The PDK used here is IHP SG13G2 with a modified .lib file: the timing, capacitance and power values were changed, while the .lef, .gds and wire RC files are unchanged. All results below are for the modified .lib, and differ from what the original PDK gives.

**src/rtl/grn_attractor_ctrl.sv**
```systemverilog
// Attractor search controller for a gene-regulatory network with slow (s0) and fast (s1) state copies.
// Optional macro GRN_ABORT_EN adds an abort input that ends a run early with no result.
module grn_attractor_ctrl #(
  parameter int NODES = 8,
  parameter int CNT_W = 16
) (
  input  logic             clk,
  input  logic             rst_n,
  input  logic             start,
  input  logic [NODES-1:0] init_vec,
  input  logic [CNT_W-1:0] max_steps,
  input  logic [NODES-1:0] nodes_s0,
  input  logic [NODES-1:0] nodes_s1,
`ifdef GRN_ABORT_EN
  input  logic             abort,
`endif
  output logic             reset_nos,
  output logic [NODES-1:0] init_state,
  output logic             start_s0,
  output logic             start_s1,
  output logic             busy,
  output logic             done,
  output logic             found,
  output logic             timeout,
  output logic [CNT_W-1:0] meet_steps,
  output logic [CNT_W-1:0] period
);

  localparam logic [2:0] S_IDLE   = 3'd0;
  localparam logic [2:0] S_LOAD   = 3'd1;
  localparam logic [2:0] S_RUN    = 3'd2;
  localparam logic [2:0] S_PERIOD = 3'd3;
  localparam logic [2:0] S_DONE   = 3'd4;

  localparam logic [CNT_W-1:0] CNT_MAX = '1;

  logic [2:0]       state;
  logic [CNT_W-1:0] limit;
  logic [CNT_W-1:0] step_cnt;
  logic [CNT_W-1:0] per_cnt;
  logic [CNT_W-1:0] step_next;
  logic [CNT_W-1:0] per_vis;
  logic [NODES-1:0] ref_state;
  logic             abort_hit;
  logic             meet;
  logic             match;

`ifdef GRN_ABORT_EN
  assign abort_hit = abort && busy;
`else
  assign abort_hit = 1'b0;
`endif

  assign busy = (state == S_LOAD) || (state == S_RUN) || (state == S_PERIOD);
  assign done = (state == S_DONE);

  assign reset_nos = (state == S_LOAD) && !abort_hit;
  assign start_s0  = (state == S_RUN) && !abort_hit;
  assign start_s1  = ((state == S_RUN) || (state == S_PERIOD)) && !abort_hit;

  assign step_next = (step_cnt == CNT_MAX) ? step_cnt : step_cnt + 1'b1;

  // per_cnt holds the s1 steps already seen; the strobe issued in the meet cycle
  // becomes visible in the first PERIOD cycle, so the current view is one further on.
  assign per_vis = (per_cnt == CNT_MAX) ? per_cnt : per_cnt + 1'b1;

  assign meet  = (state == S_RUN) && !step_cnt[0] && (step_cnt != '0) && (nodes_s0 == nodes_s1);
  assign match = (state == S_PERIOD) && (per_vis != '0) && (nodes_s1 == ref_state);

  // NOTE: all state updates use non-blocking assignments so every register samples
  // pre-edge values, independent of statement order within the block.
  always_ff @(posedge clk) begin
    if (!rst_n) begin
      state      <= S_IDLE;
      init_state <= '0;
      limit      <= '0;
      step_cnt   <= '0;
      per_cnt    <= '0;
      ref_state  <= '0;
      found      <= 1'b0;
      timeout    <= 1'b0;
      meet_steps <= '0;
      period     <= '0;
    end else if (abort_hit) begin
      state   <= S_DONE;
      found   <= 1'b0;
      timeout <= 1'b0;
    end else begin
      case (state)
        S_IDLE: begin
          if (start) begin
            init_state <= init_vec;
            limit      <= (max_steps == '0) ? CNT_MAX : max_steps;
            found      <= 1'b0;
            timeout    <= 1'b0;
            meet_steps <= '0;
            period     <= '0;
            state      <= S_LOAD;
          end
        end
        S_LOAD: begin
          step_cnt <= '0;
          state    <= S_RUN;
        end
        S_RUN: begin
          if (meet) begin
            meet_steps <= step_cnt;
            ref_state  <= nodes_s0;
            per_cnt    <= '0;
            state      <= S_PERIOD;
          end else if (step_cnt == limit) begin
            timeout <= 1'b1;
            found   <= 1'b0;
            state   <= S_DONE;
          end else begin
            step_cnt <= step_next;
          end
        end
        S_PERIOD: begin
          if (match) begin
            period <= per_vis;
            found  <= 1'b1;
            state  <= S_DONE;
          end else if (per_vis == limit) begin
            timeout <= 1'b1;
            found   <= 1'b0;
            state   <= S_DONE;
          end else begin
            per_cnt <= per_vis;
          end
        end
        S_DONE:  state <= S_IDLE;
        default: state <= S_IDLE;
      endcase
    end
  end

endmodule

```
**config.mk**
```make
export PLATFORM = ihp-sg13g2
export DESIGN_NAME = grn_attractor_ctrl
export DESIGN_NICKNAME = d
export VERILOG_FILES = /design/src/rtl/grn_attractor_ctrl.sv
export SDC_FILE = /design/constraint.sdc
export NUM_CORES = 1
export LEC_CHECK = 0
export BUFFER_PORTS_ARGS = -buffer_cell sg13g2_buf_4
export CORE_ASPECT_RATIO = 0.75
export CORE_MARGIN = 17
export CORE_UTILIZATION = 40
export DETAILED_ROUTE_END_ITERATION = 16
export LIB_FILES = /design/modified/sg13g2_stdcell_typ_1p20V_25C.lib
export PLACE_DENSITY = 0.68
export SYNTH_ARGS = -nofsm -noshare
export SYNTH_HDL_FRONTEND = slang
export SYNTH_SLANG_ARGS = --single-unit
```
**constraint.sdc**
```tcl
create_clock -name clk -period 3.2 [get_ports clk]
set_input_delay 0.16 -clock clk [delete_from_list [all_inputs] [get_ports clk]]
set_output_delay 0.16 -clock clk [all_outputs]
set_load 0.03 [all_outputs]
```
**ihp-sg13g2_excerpts/config.mk**
```make
# From ihp-sg13g2/config.mk (excerpt)
# A value set with ?= is a default, which the design's own settings replace.
export DONT_USE_CELLS += \
sg13g2_lgcp_1 \
sg13g2_sighold \
sg13g2_slgcp_1 \
sg13g2_dfrbp_2
export IO_PLACER_V ?= Metal2
export IO_PLACER_H ?= Metal3
export MIN_ROUTING_LAYER    ?= Metal2
export MAX_ROUTING_LAYER    ?= Metal5
```
**ihp-sg13g2_excerpts/tech.lef**
```lef
# From ihp-sg13g2/lef/sg13g2_tech.lef (excerpt)
LAYER Metal2
  TYPE ROUTING ;
  DIRECTION VERTICAL ;
  PITCH 0.48 ;
  WIDTH 0.20 ;
END Metal2
LAYER Metal3
  TYPE ROUTING ;
  DIRECTION HORIZONTAL ;
  PITCH 0.42 ;
  WIDTH 0.20 ;
END Metal3
LAYER Metal4
  TYPE ROUTING ;
  DIRECTION VERTICAL ;
  PITCH 0.48 ;
  WIDTH 0.20 ;
END Metal4
LAYER Metal5
  TYPE ROUTING ;
  DIRECTION HORIZONTAL ;
  PITCH 0.42 ;
  WIDTH 0.20 ;
END Metal5
# From ihp-sg13g2/lef/sg13g2_stdcell.lef (excerpt)
SITE CoreSite
  CLASS CORE ;
  SIZE 0.48 BY 3.78 ;
END CoreSite
```
**ihp-sg13g2_excerpts/setRC.tcl**
```tcl
# From ihp-sg13g2/setRC.tcl (excerpt)
# kohm/um and pF/um, for estimates until the routed wires are extracted.
set_layer_rc -layer Metal2 -resistance 2.53519E-03 -capacitance 1.69121E-04
set_layer_rc -layer Metal3 -resistance 1.54329E-03 -capacitance 1.82832E-04
set_layer_rc -layer Metal4 -resistance 6.31424E-04 -capacitance 1.66454E-04
set_layer_rc -layer Metal5 -resistance 6.84051E-04 -capacitance 8.57431E-05
set_wire_rc -signal -resistance 2.07259E-03 -capacitance 1.73072E-04
set_wire_rc -clock -resistance 2.48603E-03 -capacitance 1.44812E-04
```
**ihp-sg13g2_excerpts/modified/cells.lib**
```liberty
/* modified .lib: these are not the original PDK's values */
/* An excerpt, not the whole library; the values are the modified ones that the flow read. Cells:
   for some kinds of gate, the type with the most instances after synthesis (run 1). Some cells of
   the worst setup path after layout (run 1) are included. Delay tables are given for some arcs of
   that path, cut to the rows and columns near its slews and loads. Of an arc's conditions, only
   those that set its delay on the path are kept. The other tables are samples, cut to their first
   index points. Other cells, attributes and tables are omitted. */
/* /design/modified/sg13g2_stdcell_typ_1p20V_25C.lib (modified) */
library (sg13g2_stdcell_typ_1p20V_25C) {
  delay_model : table_lookup;
  capacitive_load_unit (1,pf);
  leakage_power_unit : "1pW";
  time_unit : "1ns";
  voltage_unit : "1V";
  nom_voltage : 1.2;
  power_lut_template (POWER_7x7ds1) {
    variable_1 : input_transition_time;
    variable_2 : total_output_net_capacitance;
  }
  lu_table_template (TIMING_DELAY_7x7ds1) {
    variable_1 : input_net_transition;
    variable_2 : total_output_net_capacitance;
  }
  power_lut_template (passive_POWER_7x1ds1) {
    variable_1 : input_transition_time;
  }
  cell (sg13g2_a21oi_1) {
    area : 9.072;
    cell_leakage_power : 106.464;
    pin (Y) {
      direction : "output";
      function : "!((A1*A2)+B1)";
      max_capacitance : 0.3;
      internal_power () {
        related_pin : "B1";
        rise_power (POWER_7x7ds1) {
          index_1 ("0.0186, 0.0966");
          index_2 ("0.001, 0.0234, 0.039");
          values ( \
            "0.00310874, 0.003729, 0.00367178", \
            "0.00302634, 0.00338401, 0.00345059" \
          );
        }
      }
    }
    pin (A1) {
      direction : "input";
      capacitance : 0.00343587;
    }
    pin (A2) {
      direction : "input";
      capacitance : 0.00347642;
    }
    pin (B1) {
      direction : "input";
      capacitance : 0.00328125;
    }
  }
  cell (sg13g2_a22oi_1) {
    area : 10.8486;
    pin (Y) {
      direction : "output";
      function : "!((A1*A2)+(B1*B2))";
      max_capacitance : 0.3;
      timing () {
        related_pin : "B1";
        timing_sense : negative_unate;
        timing_type : combinational;
        when : "(A1 * !A2)";
        cell_rise (TIMING_DELAY_7x7ds1) {
          index_1 ("0.174, 0.3294");
          index_2 ("0.001, 0.0234");
          values ( \
            "0.107368, 0.257038", \
            "0.136026, 0.317902" \
          );
        }
      }
    }
    pin (A1) {
      direction : "input";
      capacitance : 0.00353812;
    }
    pin (A2) {
      direction : "input";
      capacitance : 0.00352909;
    }
    pin (B1) {
      direction : "input";
      capacitance : 0.00346317;
    }
    pin (B2) {
      direction : "input";
      capacitance : 0.00343754;
    }
  }
  cell (sg13g2_and2_1) {
    area : 9.072;
    cell_leakage_power : 137.61;
    pin (X) {
      direction : "output";
      function : "(A*B)";
      max_capacitance : 0.3;
      timing () {
        related_pin : "A";
        timing_sense : positive_unate;
        timing_type : combinational;
        cell_rise (TIMING_DELAY_7x7ds1) {
          index_1 ("0.0186, 0.0966, 0.174");
          index_2 ("0.001, 0.0234, 0.039");
          values ( \
            "0.0649715, 0.13238, 0.175209", \
            "0.0965175, 0.16488, 0.207635", \
            "0.117219, 0.186391, 0.229367" \
          );
        }
      }
    }
    pin (A) {
      direction : "input";
      capacitance : 0.00322905;
    }
    pin (B) {
      direction : "input";
      capacitance : 0.00322087;
    }
  }
  cell (sg13g2_buf_1) {
    area : 7.2576;
    cell_leakage_power : 138.999;
    pin (X) {
      direction : "output";
      function : "A";
      max_capacitance : 0.3;
      timing () {
        related_pin : "A";
        timing_sense : positive_unate;
        timing_type : combinational;
        cell_fall (TIMING_DELAY_7x7ds1) {
          index_1 ("0.0966, 0.174, 0.3294");
          index_2 ("0.0234, 0.039, 0.0648");
          values ( \
            "0.190462, 0.237294, 0.314264", \
            "0.219042, 0.266019, 0.343194", \
            "0.260749, 0.3076, 0.38486" \
          );
        }
      }
    }
    pin (A) {
      direction : "input";
      capacitance : 0.00285187;
    }
  }
  cell (sg13g2_buf_2) {
    area : 9.072;
    pin (X) {
      direction : "output";
      function : "A";
      max_capacitance : 0.6;
      timing () {
        related_pin : "A";
        timing_sense : positive_unate;
        timing_type : combinational;
        cell_fall (TIMING_DELAY_7x7ds1) {
          index_1 ("0.0966, 0.174, 0.3294");
          index_2 ("0.001, 0.0468");
          values ( \
            "0.13042, 0.2146", \
            "0.162384, 0.249115", \
            "0.207478, 0.300585" \
          );
        }
      }
    }
    pin (A) {
      direction : "input";
      capacitance : 0.00330027;
    }
  }
  cell (sg13g2_dfrbpq_1) {
    area : 48.9888;
    cell_leakage_power : 444.149;
    pin (Q) {
      direction : "output";
      function : "IQ";
      max_capacitance : 0.3;
      timing () {
        related_pin : "CLK";
        timing_sense : non_unate;
        timing_type : rising_edge;
        cell_rise (TIMING_DELAY_7x7ds1) {
          index_1 ("0.0186, 0.0966");
          index_2 ("0.0234, 0.039, 0.0648");
          values ( \
            "0.254789, 0.304603, 0.387253", \
            "0.298657, 0.348604, 0.430843" \
          );
        }
      }
    }
    pin (CLK) {
      direction : "input";
      capacitance : 0.00351749;
      internal_power () {
        rise_power (passive_POWER_7x1ds1) {
          index_1 ("0.0186, 0.0966, 0.174");
          values ( \
            "0.00905838, 0.00874161, 0.00876326" \
          );
        }
      }
    }
    pin (D) {
      direction : "input";
      capacitance : 0.00180292;
    }
    pin (RESET_B) {
      direction : "input";
      capacitance : 0.00646006;
    }
    ff (IQ,IQN) {
      clear : "RESET_B'";
      clocked_on : "CLK";
      next_state : "D";
    }
  }
  cell (sg13g2_inv_1) {
    area : 5.4432;
    cell_leakage_power : 45.3623;
    pin (Y) {
      direction : "output";
      function : "!(A)";
      max_capacitance : 0.3;
      timing () {
        related_pin : "A";
        timing_sense : negative_unate;
        timing_type : combinational;
        cell_rise (TIMING_DELAY_7x7ds1) {
          index_1 ("0.0186, 0.0966");
          index_2 ("0.001, 0.0234, 0.039");
          values ( \
            "0.0275567, 0.113762, 0.171704", \
            "0.0533768, 0.170688, 0.230938" \
          );
        }
      }
    }
    pin (A) {
      direction : "input";
      capacitance : 0.0040431;
    }
  }
  cell (sg13g2_mux2_1) {
    area : 18.144;
    cell_leakage_power : 206.925;
    pin (X) {
      direction : "output";
      function : "(!S*A0)+(S*A1)";
      max_capacitance : 0.3;
      timing () {
        related_pin : "A0";
        timing_sense : positive_unate;
        timing_type : combinational;
        cell_rise (TIMING_DELAY_7x7ds1) {
          index_1 ("0.0186, 0.0966");
          index_2 ("0.001, 0.0234, 0.039");
          values ( \
            "0.0730967, 0.138437, 0.179507", \
            "0.105955, 0.171603, 0.212762" \
          );
        }
      }
    }
    pin (A0) {
      direction : "input";
      capacitance : 0.0040596;
    }
    pin (A1) {
      direction : "input";
      capacitance : 0.00421153;
    }
    pin (S) {
      direction : "input";
      capacitance : 0.00737345;
    }
  }
  cell (sg13g2_nand2_1) {
    area : 7.2576;
    cell_leakage_power : 50.3723;
    pin (Y) {
      direction : "output";
      function : "!(A*B)";
      max_capacitance : 0.3;
      internal_power () {
        related_pin : "B";
        rise_power (POWER_7x7ds1) {
          index_1 ("0.0186, 0.0966, 0.174");
          index_2 ("0.001, 0.0234, 0.039");
          values ( \
            "0.00193733, 0.00208386, 0.00205935", \
            "0.00178582, 0.00194866, 0.00195382", \
            "0.00190137, 0.00188742, 0.00192427" \
          );
        }
      }
    }
    pin (A) {
      direction : "input";
      capacitance : 0.00305909;
    }
    pin (B) {
      direction : "input";
      capacitance : 0.00315681;
    }
  }
  cell (sg13g2_nand2b_1) {
    area : 9.072;
    pin (Y) {
      direction : "output";
      function : "!(!A_N*B)";
      max_capacitance : 0.3;
      timing () {
        related_pin : "A_N";
        timing_sense : positive_unate;
        timing_type : combinational;
        cell_fall (TIMING_DELAY_7x7ds1) {
          index_1 ("0.0186, 0.0966, 0.174");
          index_2 ("0.001, 0.0234, 0.039");
          values ( \
            "0.0676623, 0.171381, 0.240586", \
            "0.102447, 0.206806, 0.276178", \
            "0.124027, 0.228707, 0.298081" \
          );
        }
      }
    }
    pin (A_N) {
      direction : "input";
      capacitance : 0.00237671;
    }
    pin (B) {
      direction : "input";
      capacitance : 0.00320689;
    }
  }
  cell (sg13g2_nor2_1) {
    area : 7.2576;
    cell_leakage_power : 74.6312;
    pin (Y) {
      direction : "output";
      function : "!(A+B)";
      max_capacitance : 0.3;
    }
    pin (A) {
      direction : "input";
      capacitance : 0.00310149;
    }
    pin (B) {
      direction : "input";
      capacitance : 0.00297744;
    }
  }
  cell (sg13g2_nor4_2) {
    area : 21.7728;
    pin (Y) {
      direction : "output";
      function : "!(A+B+C+D)";
      max_capacitance : 0.6;
      timing () {
        related_pin : "C";
        timing_sense : negative_unate;
        timing_type : combinational;
        cell_rise (TIMING_DELAY_7x7ds1) {
          index_1 ("0.0186, 0.0966, 0.174, 0.3294, 0.6408");
          index_2 ("0.001, 0.0468");
          values ( \
            "0.0997237, 0.399492", \
            "0.12553, 0.427966", \
            "0.142877, 0.45444", \
            "0.167759, 0.508083", \
            "0.200712, 0.605183" \
          );
        }
      }
    }
    pin (A) {
      direction : "input";
      capacitance : 0.00587406;
    }
    pin (B) {
      direction : "input";
      capacitance : 0.0058315;
    }
    pin (C) {
      direction : "input";
      capacitance : 0.0057855;
    }
    pin (D) {
      direction : "input";
      capacitance : 0.00564465;
    }
  }
  cell (sg13g2_o21ai_1) {
    area : 9.072;
    cell_leakage_power : 115.242;
    pin (Y) {
      direction : "output";
      function : "!((A1+A2)*B1)";
      max_capacitance : 0.3;
      timing () {
        related_pin : "A1";
        timing_sense : negative_unate;
        timing_type : combinational;
        cell_fall (TIMING_DELAY_7x7ds1) {
          index_1 ("0.0966, 0.174, 0.3294");
          index_2 ("0.0234, 0.039, 0.0648");
          values ( \
            "0.171258, 0.234483, 0.338203", \
            "0.200109, 0.265831, 0.370638", \
            "0.246913, 0.320052, 0.43127" \
          );
        }
      }
    }
    pin (A1) {
      direction : "input";
      capacitance : 0.00458531;
    }
    pin (A2) {
      direction : "input";
      capacitance : 0.00454322;
    }
    pin (B1) {
      direction : "input";
      capacitance : 0.0043651;
    }
  }
  cell (sg13g2_or2_1) {
    area : 9.072;
    cell_leakage_power : 137.874;
    pin (X) {
      direction : "output";
      function : "(A+B)";
      max_capacitance : 0.3;
      timing () {
        related_pin : "A";
        timing_sense : positive_unate;
        timing_type : combinational;
        cell_rise (TIMING_DELAY_7x7ds1) {
          index_1 ("0.0186, 0.0966, 0.174");
          index_2 ("0.001, 0.0234, 0.039");
          values ( \
            "0.077786, 0.168831, 0.228768", \
            "0.129072, 0.220839, 0.280849", \
            "0.162146, 0.255112, 0.315066" \
          );
        }
      }
    }
    pin (A) {
      direction : "input";
      capacitance : 0.00239469;
    }
    pin (B) {
      direction : "input";
      capacitance : 0.00222821;
    }
  }
  cell (sg13g2_tiehi) {
    area : 7.2576;
    cell_leakage_power : 65.6147;
    pin (L_HI) {
      direction : "output";
      function : "1";
    }
  }
  cell (sg13g2_xnor2_1) {
    area : 14.5152;
    cell_leakage_power : 225.93;
    pin (Y) {
      direction : "output";
      function : "!(A^B)";
      max_capacitance : 0.3;
      timing () {
        related_pin : "A";
        timing_sense : non_unate;
        timing_type : combinational;
        cell_rise (TIMING_DELAY_7x7ds1) {
          index_1 ("0.0186, 0.0966, 0.174");
          index_2 ("0.001, 0.0234");
          values ( \
            "0.0484125, 0.165909", \
            "0.0729246, 0.194539", \
            "0.088152, 0.219267" \
          );
        }
      }
    }
    pin (A) {
      direction : "input";
      capacitance : 0.00668993;
    }
    pin (B) {
      direction : "input";
      capacitance : 0.00605509;
    }
  }
}
```
The following results are with the modified .lib, not the original.
## Word-level counts from Yosys, hierarchy flattened

Cells that the tools add are included.

- Flip-flop bits (word level): 101
- Bits of input ports: 43
- Output and inout port bits: 47
- Logic and storage cells: 93

- Add/subtract/negate cells: 2
- Equal/unequal tests: 22
- Muxes and demuxes: 32
- Reduce and logical (&&, ||, !) cells: 27

Operator list:

| cell | number |
|---|---|
| $mux 16 | 11 |
| $pmux 16 s2 | 4 |
| $add 16x1->16 const B | 2 |
| $eq 16x16->1 | 2 |
| $eq 16x16->1 const B | 2 |
| $reduce_bool 16->1 | 2 |
| $eq 8x8->1 | 2 |
| $logic_not 16->1 | 1 |
| $mux 3 | 5 |
| $ne 2x2->1 const B | 7 |
| $pmux 3 s4 | 1 |
| $mux 1 | 9 |
| $reduce_and 3->1 | 3 |
| $reduce_and 4->1 | 2 |
| $reduce_bool 2->1 | 4 |
| $eq 3x2->1 const B | 2 |
| $ne 2x1->1 const B | 3 |
| $pmux 1 s3 | 2 |
| $reduce_and 6->1 | 1 |
| $logic_and 1x1->1 | 5 |
| $reduce_and 5->1 | 1 |
| $reduce_and 2->1 | 2 |
| $eq 3x1->1 const B | 1 |
| $eq 3x3->1 const B | 1 |
| other kinds (6) | 8 |

## Depth between registers and ports, before layout

Gate-level depths: netlist (run 1).

- Depth in word-level cells: 7
- Gate-level depth with buffers: 13
- Depth with buffers taken out: 10

## Worst setup path before layout (run 1)

No wires, ideal clock.

- Path type: register to register
- From: reg per_cnt[1]
- To: reg per_cnt[1]
- Setup time: 137 ps
- Data arrival time: 2,160 ps
- Required time: 3,063 ps
- Slack: 903 ps
- Cell stages (with the launch flop): 14
- Buffers on the path: 4
- Period minus slack after synthesis: 2,297 ps
- Path through: dfrbpq_1 -> buf_8 -> nand4_1 -> buf_2 -> buf_8 -> nor4_1 -> mux2_1 -> nor3_1 -> nand4_1 -> nor4_2 -> o21ai_1 -> buf_4 -> a21o_1 -> and4_1

- Word-level cells in the longest chain between the ends: 7
- Elaborated cells between the ends (all ways): 13
- Classes of those cells: add/sub: 1; eq/ne: 4; mux: 4; reduce/logical: 4

Ends and longest elaborated chain:

| what | line | source |
|---|---|---|
| start, declared | 40 | `logic [CNT_W-1:0] per_cnt;` |
| start signal, assigned | 129 | `per_cnt <= per_vis;` |
| $add 16x1->16 or $eq 16x16->1 (tied branches) | 65 | `assign per_vis = (per_cnt == CNT_MAX) ? per_cnt : per_cnt + 1'b1;` |
| $mux 16 (*) | 65 |  |
| $reduce_bool 16->1 | 68 | `assign match = (state == S_PERIOD) && (per_vis != '0) && (nodes_s1 == ref_state);` |
| $logic_and 1x1->1 (2 in series) | 68 |  |
| $ne 2x2->1 (no source line) | - |  |
| $reduce_and 4->1 (no source line) | - |  |

Every way passes the cells marked *; elsewhere a longest branch is shown, timed or not. The select of a mux whose other input is x is not followed.
A chain may end at the register's enable or synchronous reset.

## Worst setup path in the final report (run 1)

- From: reg per_cnt[1]
- To: reg per_cnt[10]

Same word-level chain as after synthesis.

## Use of the excerpt's cells after synthesis (run 1)

Cells by type:

| cell type | number | total area (µm²) |
|---|---|---|
| dfrbpq_1 | 101 | 4,947.9 |
| a21oi_1 | 87 | 789.3 |
| nand2_1 | 83 | 602.4 |
| o21ai_1 | 60 | 544.3 |
| buf_1 | 50 | 362.9 |
| nor2_1 | 41 | 297.6 |
| inv_1 | 41 | 223.2 |
| xnor2_1 | 26 | 377.4 |
| and2_1 | 19 | 172.4 |
| nand2b_1 | 15 | 136.1 |
| or2_1 | 14 | 127.0 |
| buf_2 | 11 | 99.8 |
| a22oi_1 | 5 | 54.2 |
| mux2_1 | 4 | 72.6 |
| nor4_2 | 3 | 65.3 |
| tiehi | 1 | 7.3 |
| other types (16) | 201 | 2,278.9 |
| all cells | 762 | 11,158.4 |

## Cell delays on the worst setup path of the routed design (run 1)

With extracted wires. A load is pins plus wire; the timer also models wire resistance, so a delay can differ from the table's value at that load.

- Path type: register to register
- Launch clock arrival: 0.4586 ns

Arc by arc:

| cell type | timing arc | transitions | input wire delay (ns) | slew at the input (ns) | fanout | output load (pF) | arc delay (ns) |
|---|---|---|---|---|---|---|---|
| dfrbpq_1 | CLK -> Q | rise -> rise | 0.0000 | 0.0484 | 8 | 0.0364 | 0.3129 |
| nand4_1 | B -> Y | rise -> fall | 0.0005 | 0.1758 | 8 | 0.0442 | 0.5146 |
| nor4_2 | C -> Y | fall -> rise | 0.0011 | 0.5398 | 6 | 0.0327 | 0.4553 |
| nand4_1 | A -> Y | rise -> fall | 0.0003 | 0.4072 | 1 | 0.0074 | 0.2250 |
| a22oi_1 | B1 -> Y | fall -> rise | 0.0001 | 0.1810 | 1 | 0.0079 | 0.1550 |
| nand4_1 | A -> Y | rise -> fall | 0.0001 | 0.1225 | 1 | 0.0078 | 0.1590 |
| nor4_2 | C -> Y | fall -> rise | 0.0001 | 0.1393 | 2 | 0.0129 | 0.2152 |
| o21ai_1 | A1 -> Y | rise -> fall | 0.0002 | 0.1875 | 5 | 0.0289 | 0.2275 |
| buf_1 | A -> X | fall -> fall | 0.0006 | 0.1930 | 6 | 0.0290 | 0.2406 |
| buf_2 | A -> X | fall -> fall | 0.0005 | 0.1300 | 8 | 0.0305 | 0.1990 |
| nand2b_1 | A_N -> Y | fall -> fall | 0.0002 | 0.0814 | 1 | 0.0052 | 0.1151 |
| a21oi_1 | A1 -> Y | fall -> rise | 0.0000 | 0.0639 | 1 | 0.0038 | 0.0780 |

- Data arrival time: 3.3597 ns
- Required time: 3.5215 ns
- Slack: 0.1619 ns

The following results are with the modified .lib, not the original.
==> results of run 1 <==
## flip-flops by register name, summed over array words and instances (netlist names)
register / cells
state: 3
meet_steps: 16
period: 16
init_state: 8
ref_state: 8
step_cnt: 16
found: 1
timeout: 1
per_cnt: 16
limit: 16
## area by class of cell
cell class | count | area, um^2 | share of cell area, %
clock buffer | 17 | 749 | 5.20
timing repair buffer | 188 | 2320 | 16.1
clock inverter | 11 | 59.9 | 0.415
multi-input combinational | 550 | 5370 | 37.3
sequential | 101 | 4950 | 34.3
inverter | 41 | 223 | 1.55
tie | 101 | 733 | 5.09
## where the power goes
group,switching [mW],internal (mW)
clock network,0.471,0.984
registers,0.105,1.51
logic,0.495,0.354
## cell usage in the layout (no fill, tap or decap), drive strengths merged, types with 23 or more instances in the layout
cell,n
nor2,41
inv,52
a21oi,88
nand3,51
nand2,83
tiehi,101
xnor2,26
nand4,26
buf,171
dlygate4sd3,34
nor3,23
dfrbpq,101
o21ai,60
## worst min-delay path: stages
cell and delay [ns]:
buf_4 0.09, xor2_1 0.06, nor2_1 0.06, nand4_1 0.07, a21oi_1 0.08
## stage by stage
step,instance area (um^2),cells
2_1_floorplan,11900,862
3_3_place_gp,13000,947
3_5_place_dp,13000,947
4_1_cts,14400,1009
5_1_grt,14400,1009
6_report,14400,1009
## layer usage
| metal | part of all wire, % | vias up |
|---|---|---|
| Metal5 | 0.048 | - |
| Metal2 | 42 | 2824 |
| Metal4 | 3.4 | 2 |
| Metal3 | 54 | 162 |
| Metal1 | - | 3089 |
## kinds of logic after synthesis
family	count (synthesis)	synth area share, %
and+or+nand+nor	335	27.5
DFF	101	44.3
other	1	0.0650
buffers and inverters	110	7.43
muxes	4	0.650
AOI/OAI and AO/OA	169	14.6
xor gates and xnor gates	42	5.46
## how the worst min path moves through the flow
stage,end,slack [ns],from,depth (start not counted)
after floorplan,timeout$_SDFFE_PN0P_,0.26,start,1
after global placement,meet_steps[0]$_SDFFE_PN0P_,0.31,meet_steps[0]$_SDFFE_PN0P_,1
after detailed placement,meet_steps[0]$_SDFFE_PN0P_,0.33,meet_steps[0]$_SDFFE_PN0P_,1
after CTS,state[2]$_SDFFE_PN0P_,0.09,nodes_s1[5],5
after global routing,state[2]$_SDFFE_PN0P_,0.14,nodes_s1[5],5
final,state[2]$_SDFFE_PN0P_,0.11,nodes_s1[5],5
==> impl_metrics.yaml, run 1 <==
finish:
  area_delta_synth_final_pct: 29.2
  final_util_pct: 53.5
  diodes: 0
  nets: 1043
  num-fill-cells: 1559
  drive_above_1_share_pct: 11.2
synth:
  ys_top_cells_by_count: "101 x dfrbpq_1, 87 x a21oi_1, 83 x nand2_1"
  ys_ff_latch: 101
  synth_seq_area_share_pct: 44.3
  syn_inst: 762
  synth-main-ff-cell: "dfrbpq_1"
  synth_cell_type_count: 32
  synth_top_cell_by_area: "dfrbpq_1"
  synth.area.top_cells: "dfrbpq_1 44%, a21oi_1 7.1%, nand2_1 5.4%, o21ai_1 4.9%, nand3_1 4.1%"
  avgSynthCellArea_um2: 14.6
  synth_top_area_share_pct: 44.3
  yosysMostFrequentCell: "dfrbpq_1"
  syn_area_um2: 11200
  yosys_warnings: 1
detailed_routing:
  routed-wl-metal4_um: 926
  first_iter_violations: 323
  wl_per_cell_um: 26.9
  drc: 0
  wl_metal3_um: 14700
  drt-total-wl_um: 27100
  drt_first_pass_iters: 5
  vias: 6077
  viasPerCell: 6.02
  wl_metal2_um: 11500
  ant_nets: 0
placement:
  io_buffers: 89
  dp_hpwl_um: 21300
  pre_cts_ws_ns: 0.298
  gp_congestion: 0.541
critical_path:
  path_common_cell: "nand4_1"
  arrival_ns: 3.36
  critPathKind: "reg2reg"
  reg2reg_to: "per_cnt[10]$_SDFFE_PN0P_"
  crit_fanout: 8
  crit_chain: "nand4_1 > nor4_2 > nand4_1 > a22oi_1 > nand4_1 > nor4_2 > o21ai_1 > buf_1 > buf_2 > nand2b_1 > a21oi_1"
  worst-path-stages: 11
  endpoint: "per_cnt[10]$_SDFFE_PN0P_"
  path_delay_family: "simple AND/OR/NAND/NOR gates"
  r2r_cells: 11
  cp-startpoint: "per_cnt[1]$_SDFFE_PN0P_"
  max_stage_delay_ns: 0.51
  r2r_start: "per_cnt[1]$_SDFFE_PN0P_"
  ff2ff_setup_slack_ns: 0.16
  cp.required_ns: 3.52
  startpoint_type: "flip-flop"
  cp-end-kind: "flip-flop"
  path_buf_inv: 2
  slowest_stage: "nand4_1"
floorplanning:
  core_um2: 26900
  start_util_pct: 41.5
  die_y_um: 179
  die_w_um: 227
  row_count: 37
  die_area_um2: 40500
  io_pins: 90
  n_tap_cell: 0
global_route:
  grt-ovfl-total: 0
  use_metal3_pct: 17.2
  antenna_found_initial: 0
  use_metal2_pct: 19.2
  first_global_vias: 6334
  grt_first_pass_wirelength_um: 42500
  use_metal4_pct: 0.253
  grt.busiest_layer: "Metal2"
  grt_max_degree: 17
  grt_usage_pct: 9.11
outcome:
  violations: "fanout limit"
  status: "finished with violations"
sta:
  skew_ns: 0.0135
  rsz0062_at_grt: "false"
  postLayoutSetupSlackWorst_ns: 0.162
  maxSlewViolCount: 0
  fin_crit_ns: 3.04
  max_freq_mhz: 329
  setup_viol: 0
  holdWs_ns: 0.109
  drv_fanout: 1
  fin_setup_tns_ns: 0
  period_share_pct: 94.9
  worstMarginPinSlew_ns: 0.613
  final-hold-violation-count: 0
  maxSlewHeadroom_pct: 75.6
clock_network:
  cts_tree: "built"
  cts_root_buffer: "buf_8"
  cts.clk_slew.worst_paths_ns: 0.05
  clock-sinks: 101
  cts-resized-gates: 0
  ctsHoldBuffers: 34
  post_cts.repair.setup_buffers: 0
  h-tree-depth: 4
  cts_buffer_depth: 2
  clk_latency_ns: 0.47
  cts-buffers-inserted: 17
job:
  cap_viol_max_count: 0
worst_hold_path:
  hold_class: "in2reg"
pwr:
  power_density_nw_per_um2: 272
  design_power_total_mw: 3.92
  leakage_nw: 954
  peakVddDrop_mv: 8.29
(Power assumes the default switching activity.)
==> run 2: changes to the inputs <==
==> constraint.sdc (replaced) <==
create_clock -name clk -period 3.2 [get_ports clk]
set_input_delay 0.32 -clock clk [delete_from_list [all_inputs] [get_ports clk]]
set_output_delay 0.32 -clock clk [all_outputs]
set_load 0.03 [all_outputs]
The following results are with the modified .lib, not the original.
==> run 2 against run 1 <==
Effect of this change:
- the run still ends with fanout limit unresolved
- flip-flop and latch count stayed put
- cell area decreased by 3.3%
- non-clock buffer count decreased by 30
- die area is the same
- count of clock-buffer cells in the layout unchanged
- cell count is 3.0% lower
- critical path type unchanged
- largest cell class unchanged
==> impl_metrics.yaml, run 2 (synthesis gave the netlist of run 1 again) <==
worst_hold_path:
  hold_class: "in2reg"
  hold_depth: 3
critical_path:
  r2r_cells: 12
  arrival_ns: 3.24
  crit_fanout: 8
  cp.required_ns: 3.51
  critPathKind: "reg2reg"
  startpoint_type: "flip-flop"
  cp-end-kind: "flip-flop"
clock_network:
  clk_latency_ns: 0.47
  ctsHoldBuffers: 0
  cts_tree: "built"
  cts-buffers-inserted: 17
  cts_root_buffer: "buf_8"
  h-tree-depth: 4
  cts.clk_slew.worst_paths_ns: 0.05
  clock-sinks: 101
  cts_buffer_depth: 2
  cts-resized-gates: 0
finish:
  register_area_um2: 4950
  final_cell_mix: "101 x dfrbpq_1, 101 x tiehi, 90 x buf_4"
  num-fill-cells: 1572
  diodes: 0
  final_util_pct: 51.8
  post-route-cell-area_um2: 13900
  nets: 1013
  drive_above_1_share_pct: 11.8
  area_delta_synth_final_pct: 24.9
  multi_input_area_um2: 5370
pwr:
  leakage_nw: 977
  peakVddDrop_mv: 6.07
  power_density_nw_per_um2: 279
global_route:
  use_metal2_pct: 18.1
  antenna_found_initial: 0
  grt-ovfl-total: 0
  grt.busiest_layer: "Metal2"
  first_global_vias: 6103
  grt_max_degree: 17
  use_metal4_pct: 0.0661
  use_metal3_pct: 17.0
  grt_usage_pct: 8.78
  grt_first_pass_wirelength_um: 40900
sta:
  setup_viol: 0
  drv_fanout: 1
  fin_crit_ns: 2.93
  period_share_pct: 91.7
  postLayoutSetupSlackWorst_ns: 0.267
  rsz0062_at_grt: "false"
  final-hold-violation-count: 0
  max_freq_mhz: 341
  maxSlewViolCount: 0
  worstMarginPinSlew_ns: 0.689
  maxSlewHeadroom_pct: 72.5
  skew_ns: 0.0161
  fin_setup_tns_ns: 0
placement:
  io_buffers: 89
  gp_congestion: 0.545
  place_area_um2: 13100
  pre_cts_ws_ns: 0.373
  dp_hpwl_um: 21100
floorplanning:
  die_area_um2: 40500
  row_count: 37
  die_y_um: 179
  io_pins: 90
  die_w_um: 227
  core_um2: 26900
  n_tap_cell: 0
  start_util_pct: 41.5
detailed_routing:
  drt-total-wl_um: 26300
  routed-wl-metal4_um: 836
  vias: 5940
  viasPerCell: 6.07
  ant_nets: 0
  wl_metal2_um: 11100
  drc: 0
  wl_per_cell_um: 26.9
  first_iter_violations: 391
  drt_first_pass_iters: 4
  wl_metal3_um: 14400
outcome:
  status: "finished with violations"
  violations: "fanout limit"
job:
  cap_viol_max_count: 0
==> run 2: cell types whose count changed in the layout (fill, tap and decap cells not counted) <==
cell / previous run / this run
buf_1: 62 / 63
dlygate4sd3_1: 34 / 0
buf_4: 89 / 90
buf_8: 1 / 4
buf_2: 3 / 2
==> run 2: power breakdown <==
group          switching [mW]  internal (mW)  total (mW)
logic                   0.487          0.336       0.823
clock network           0.468          0.984        1.45
registers               0.106           1.51        1.62
==> run 2: final cells by class <==
cell class	instances	share of cell area [%]
Clock buffer	17	5.38
Clock inverter	11	0.430
Inverter	41	1.60
Multi-Input combinational cell	550	38.6
Sequential cell	101	35.5
Tie cell	101	5.26
Timing Repair Buffer	158	13.3
==> run 2: path summary, 6_finish.rpt <==
path | start | endpoint | slack [ns]
worst max register to register | per_cnt[9]$_SDFFE_PN0P_ | per_cnt[11]$_SDFFE_PN0P_ | 0.27
worst min register to register | meet_steps[0]$_SDFFE_PN0P_ | meet_steps[0]$_SDFFE_PN0P_ | 0.33
worst max-delay path | per_cnt[9]$_SDFFE_PN0P_ | per_cnt[11]$_SDFFE_PN0P_ | 0.27
worst min-delay path | init_vec[4] | init_state[4]$_SDFFE_PN0P_ | 0.05
==> run 2: routing by layer <==
metal	share of wire [%]	vias to the layer above
Metal1	-	3043
Metal2	42	2721
Metal3	55	176
Metal4	3.2	0
Metal5	0	-
==> run 2: repair_timing <==
| item | in CTS | in global routing |
|---|---|---|
| setup endpoints to repair | 0 | 4 |
| setup buffers | 0 | 1 |
| endpoints found under the hold margin | 0 | 0 |
==> run 2: worst max-delay path, cell delays in order, from the launching register on <==
cell,delay (ns)
dfrbpq_1,0.30
nand3_1,0.27
buf_1,0.27
nor4_2,0.39
nand4_1,0.22
a22oi_1,0.14
nand4_1,0.15
nor4_2,0.21
o21ai_1,0.27
buf_8,0.22
buf_1,0.15
nand2b_1,0.11
a21oi_1,0.07
==> run 2: through the flow <==
step                      total power [mW]  hold WS (ns)  instances
final                                 3.89        0.0481        979
after CTS                             3.90       0.00800        978
after floorplan                       2.14         0.328        862
after detailed placement              2.44         0.313        950
after global routing                  4.04       0.00454        979
after global placement                2.44         0.312        950
==> run 3: changes to the inputs <==
--- a/config.mk
+++ b/config.mk
@@ -6,7 +6,6 @@
 export NUM_CORES = 1
 export LEC_CHECK = 0
 export BUFFER_PORTS_ARGS = -buffer_cell sg13g2_buf_4
-export CORE_ASPECT_RATIO = 0.75
 export CORE_MARGIN = 17
 export CORE_UTILIZATION = 40
 export DETAILED_ROUTE_END_ITERATION = 16
==> constraint.sdc (replaced) <==
create_clock -name clk -period 3.2 [get_ports clk]
set_input_delay 0.16 -clock clk [delete_from_list [all_inputs] [get_ports clk]]
set_output_delay 0.16 -clock clk [all_outputs]
set_load 0.03 [all_outputs]
The following results are with the modified .lib, not the original.
==> run 3 against run 2 <==
Effect of this change:
- the run still ends with fanout limit unresolved
- first-iteration DRC count shrank 18%
- critical path depth shrank 1
- clock skew shrank 0.0091 ns
- combinational power grew 1%
- flip-flop and latch count is the same
- via count shrank 0.29%
- cell area grew 3.3%
- global-route usage shrank 0.11 points
- sequential share of layout area shrank 1.1 points
- worst hold slack gained 0.066 ns
- highest routed layer is now Metal5
==> impl_metrics.yaml, run 3 (synthesis gave the netlist of run 1 again) <==
sta:
  rsz0062_at_grt: "false"
  skew_ns: 0.00698
  maxSlewViolCount: 0
  setup_viol: 0
  drv_fanout: 1
  fin_setup_tns_ns: 0
  worstMarginPinSlew_ns: 0.452
  period_share_pct: 93.1
  max_freq_mhz: 336
  final-hold-violation-count: 0
  maxSlewHeadroom_pct: 82.0
  fin_crit_ns: 2.98
outcome:
  status: "finished with violations"
  violations: "fanout limit"
clock_network:
  clock-sinks: 101
  cts_root_buffer: "buf_8"
  h-tree-depth: 4
  cts-buffers-inserted: 17
  cts-resized-gates: 0
  clk_latency_ns: 0.48
  cts.clk_slew.worst_paths_ns: 0.05
  cts_buffer_depth: 2
  cts_tree: "built"
floorplanning:
  io_pins: 90
  core_um2: 27100
  start_util_pct: 41.2
  die_area_um2: 40400
  die_w_um: 201
  die_y_um: 201
  n_tap_cell: 0
  row_count: 43
detailed_routing:
  drt_first_pass_iters: 4
  ant_nets: 0
  viasPerCell: 5.89
  drc: 0
  first_iter_violations: 322
  drt-total-wl_um: 25500
  vias: 5923
  wl_per_cell_um: 25.3
global_route:
  grt_first_pass_wirelength_um: 40000
  antenna_found_initial: 0
  grt_max_degree: 17
  first_global_vias: 6098
  grt_usage_pct: 8.67
  grt-ovfl-total: 0
critical_path:
  startpoint_type: "flip-flop"
  reg2reg_to: "per_cnt[9]$_SDFFE_PN0P_"
  critPathKind: "reg2reg"
  ff2ff_setup_slack_ns: 0.22
  cp-end-kind: "flip-flop"
  cp.required_ns: 3.53
  arrival_ns: 3.31
  r2r_cells: 11
  r2r_start: "per_cnt[11]$_SDFFE_PN0P_"
  crit_fanout: 7
finish:
  diodes: 0
  drive_above_1_share_pct: 11.1
  register_area_um2: 4950
  final_util_pct: 53.2
  area_delta_synth_final_pct: 29.0
  final_cell_mix: "101 x dfrbpq_1, 101 x tiehi, 90 x buf_4"
  num-fill-cells: 1552
  multi_input_area_um2: 5370
  nets: 1040
pwr:
  power_density_nw_per_um2: 271
  peakVddDrop_mv: 3.11
  design_power_total_mw: 3.91
  leakage_nw: 966
placement:
  io_buffers: 89
  gp_congestion: 0.538
  dp_hpwl_um: 19700
worst_hold_path:
  hp-start: "nodes_s1[7]"
  hold_end: "state[2]$_SDFFE_PN0P_"
  hold_depth: 5
  hold_class: "in2reg"
job:
  cap_viol_max_count: 0
==> run 3: layout make-up <==
type	count	share of cell area [%]
clock inverters	11	0.416
repair buffers	185	16.0
multi-input cells	550	37.3
tie cells	101	5.09
inverters	41	1.55
flip-flops and latches	101	34.4
clock buffers	17	5.21
==> run 3: worst max-delay path by stage <==
stage / startpoint / to / slack [ns] / cells past startpoint
2_1_floorplan: per_cnt[1]$_SDFFE_PN0P_ / per_cnt[1]$_SDFFE_PN0P_ / 0.90 / 13
3_3_place_gp: per_cnt[1]$_SDFFE_PN0P_ / per_cnt[9]$_SDFFE_PN0P_ / 0.40 / 12
3_5_place_dp: per_cnt[1]$_SDFFE_PN0P_ / per_cnt[9]$_SDFFE_PN0P_ / 0.27 / 12
4_1_cts: per_cnt[1]$_SDFFE_PN0P_ / per_cnt[9]$_SDFFE_PN0P_ / 0.26 / 12
5_1_grt: per_cnt[11]$_SDFFE_PN0P_ / per_cnt[9]$_SDFFE_PN0P_ / 0.0009 / 11
6_report: per_cnt[11]$_SDFFE_PN0P_ / per_cnt[9]$_SDFFE_PN0P_ / 0.22 / 11
==> run 3: critical path: stages (launching register included) <==
cell and delay (ns):
dfrbpq_1 0.31, nand4_1 0.43, nor4_2 0.45, nand4_1 0.20, a22oi_1 0.13, nand4_1 0.14
nor4_2 0.32, o21ai_1 0.30, buf_1 0.22, buf_1 0.19, nand3_1 0.08, a21oi_1 0.07
==> run 3: timing repair <==
item / CTS / global route
endpoints found under the hold margin: 37 / 0
endpoints found under the setup margin: 0 / 5
setup buffers: 0 / 1
hold buffers: 34 / 0
==> run 3: routing by layer <==
metal / routed length (um) / up-vias / share of wire, % / track usage [%]
Metal1: - / 3086 / - / -
Metal2: 12300 / 2685 / 48 / 20.0
Metal3: 12200 / 150 / 48 / 15.0
Metal4: 847 / 2 / 3.3 / 0.199
Metal5: 36 / - / 0.14 / 0
==> run 3: where the power goes <==
part           switching (mW)  internal [mW]  total, mW
Combinational           0.482          0.349      0.831
Clock                   0.467          0.986       1.45
Sequential              0.109           1.51       1.62
Total                    1.06           2.85       3.91
==> run 3: through the flow <==
stage / setup slack (ns) / cell area, um^2 / cells / hold slack, ns
6_report: 0.222 / 14400 / 1006 / 0.114
3_5_place_dp: 0.271 / 13000 / 943 / 0.313
2_1_floorplan: 0.903 / 11900 / 862 / 0.256
4_1_cts: 0.256 / 14400 / 1005 / 0.0962
3_3_place_gp: 0.396 / 13000 / 943 / 0.310
5_1_grt: 0.000904 / 14400 / 1006 / 0.123
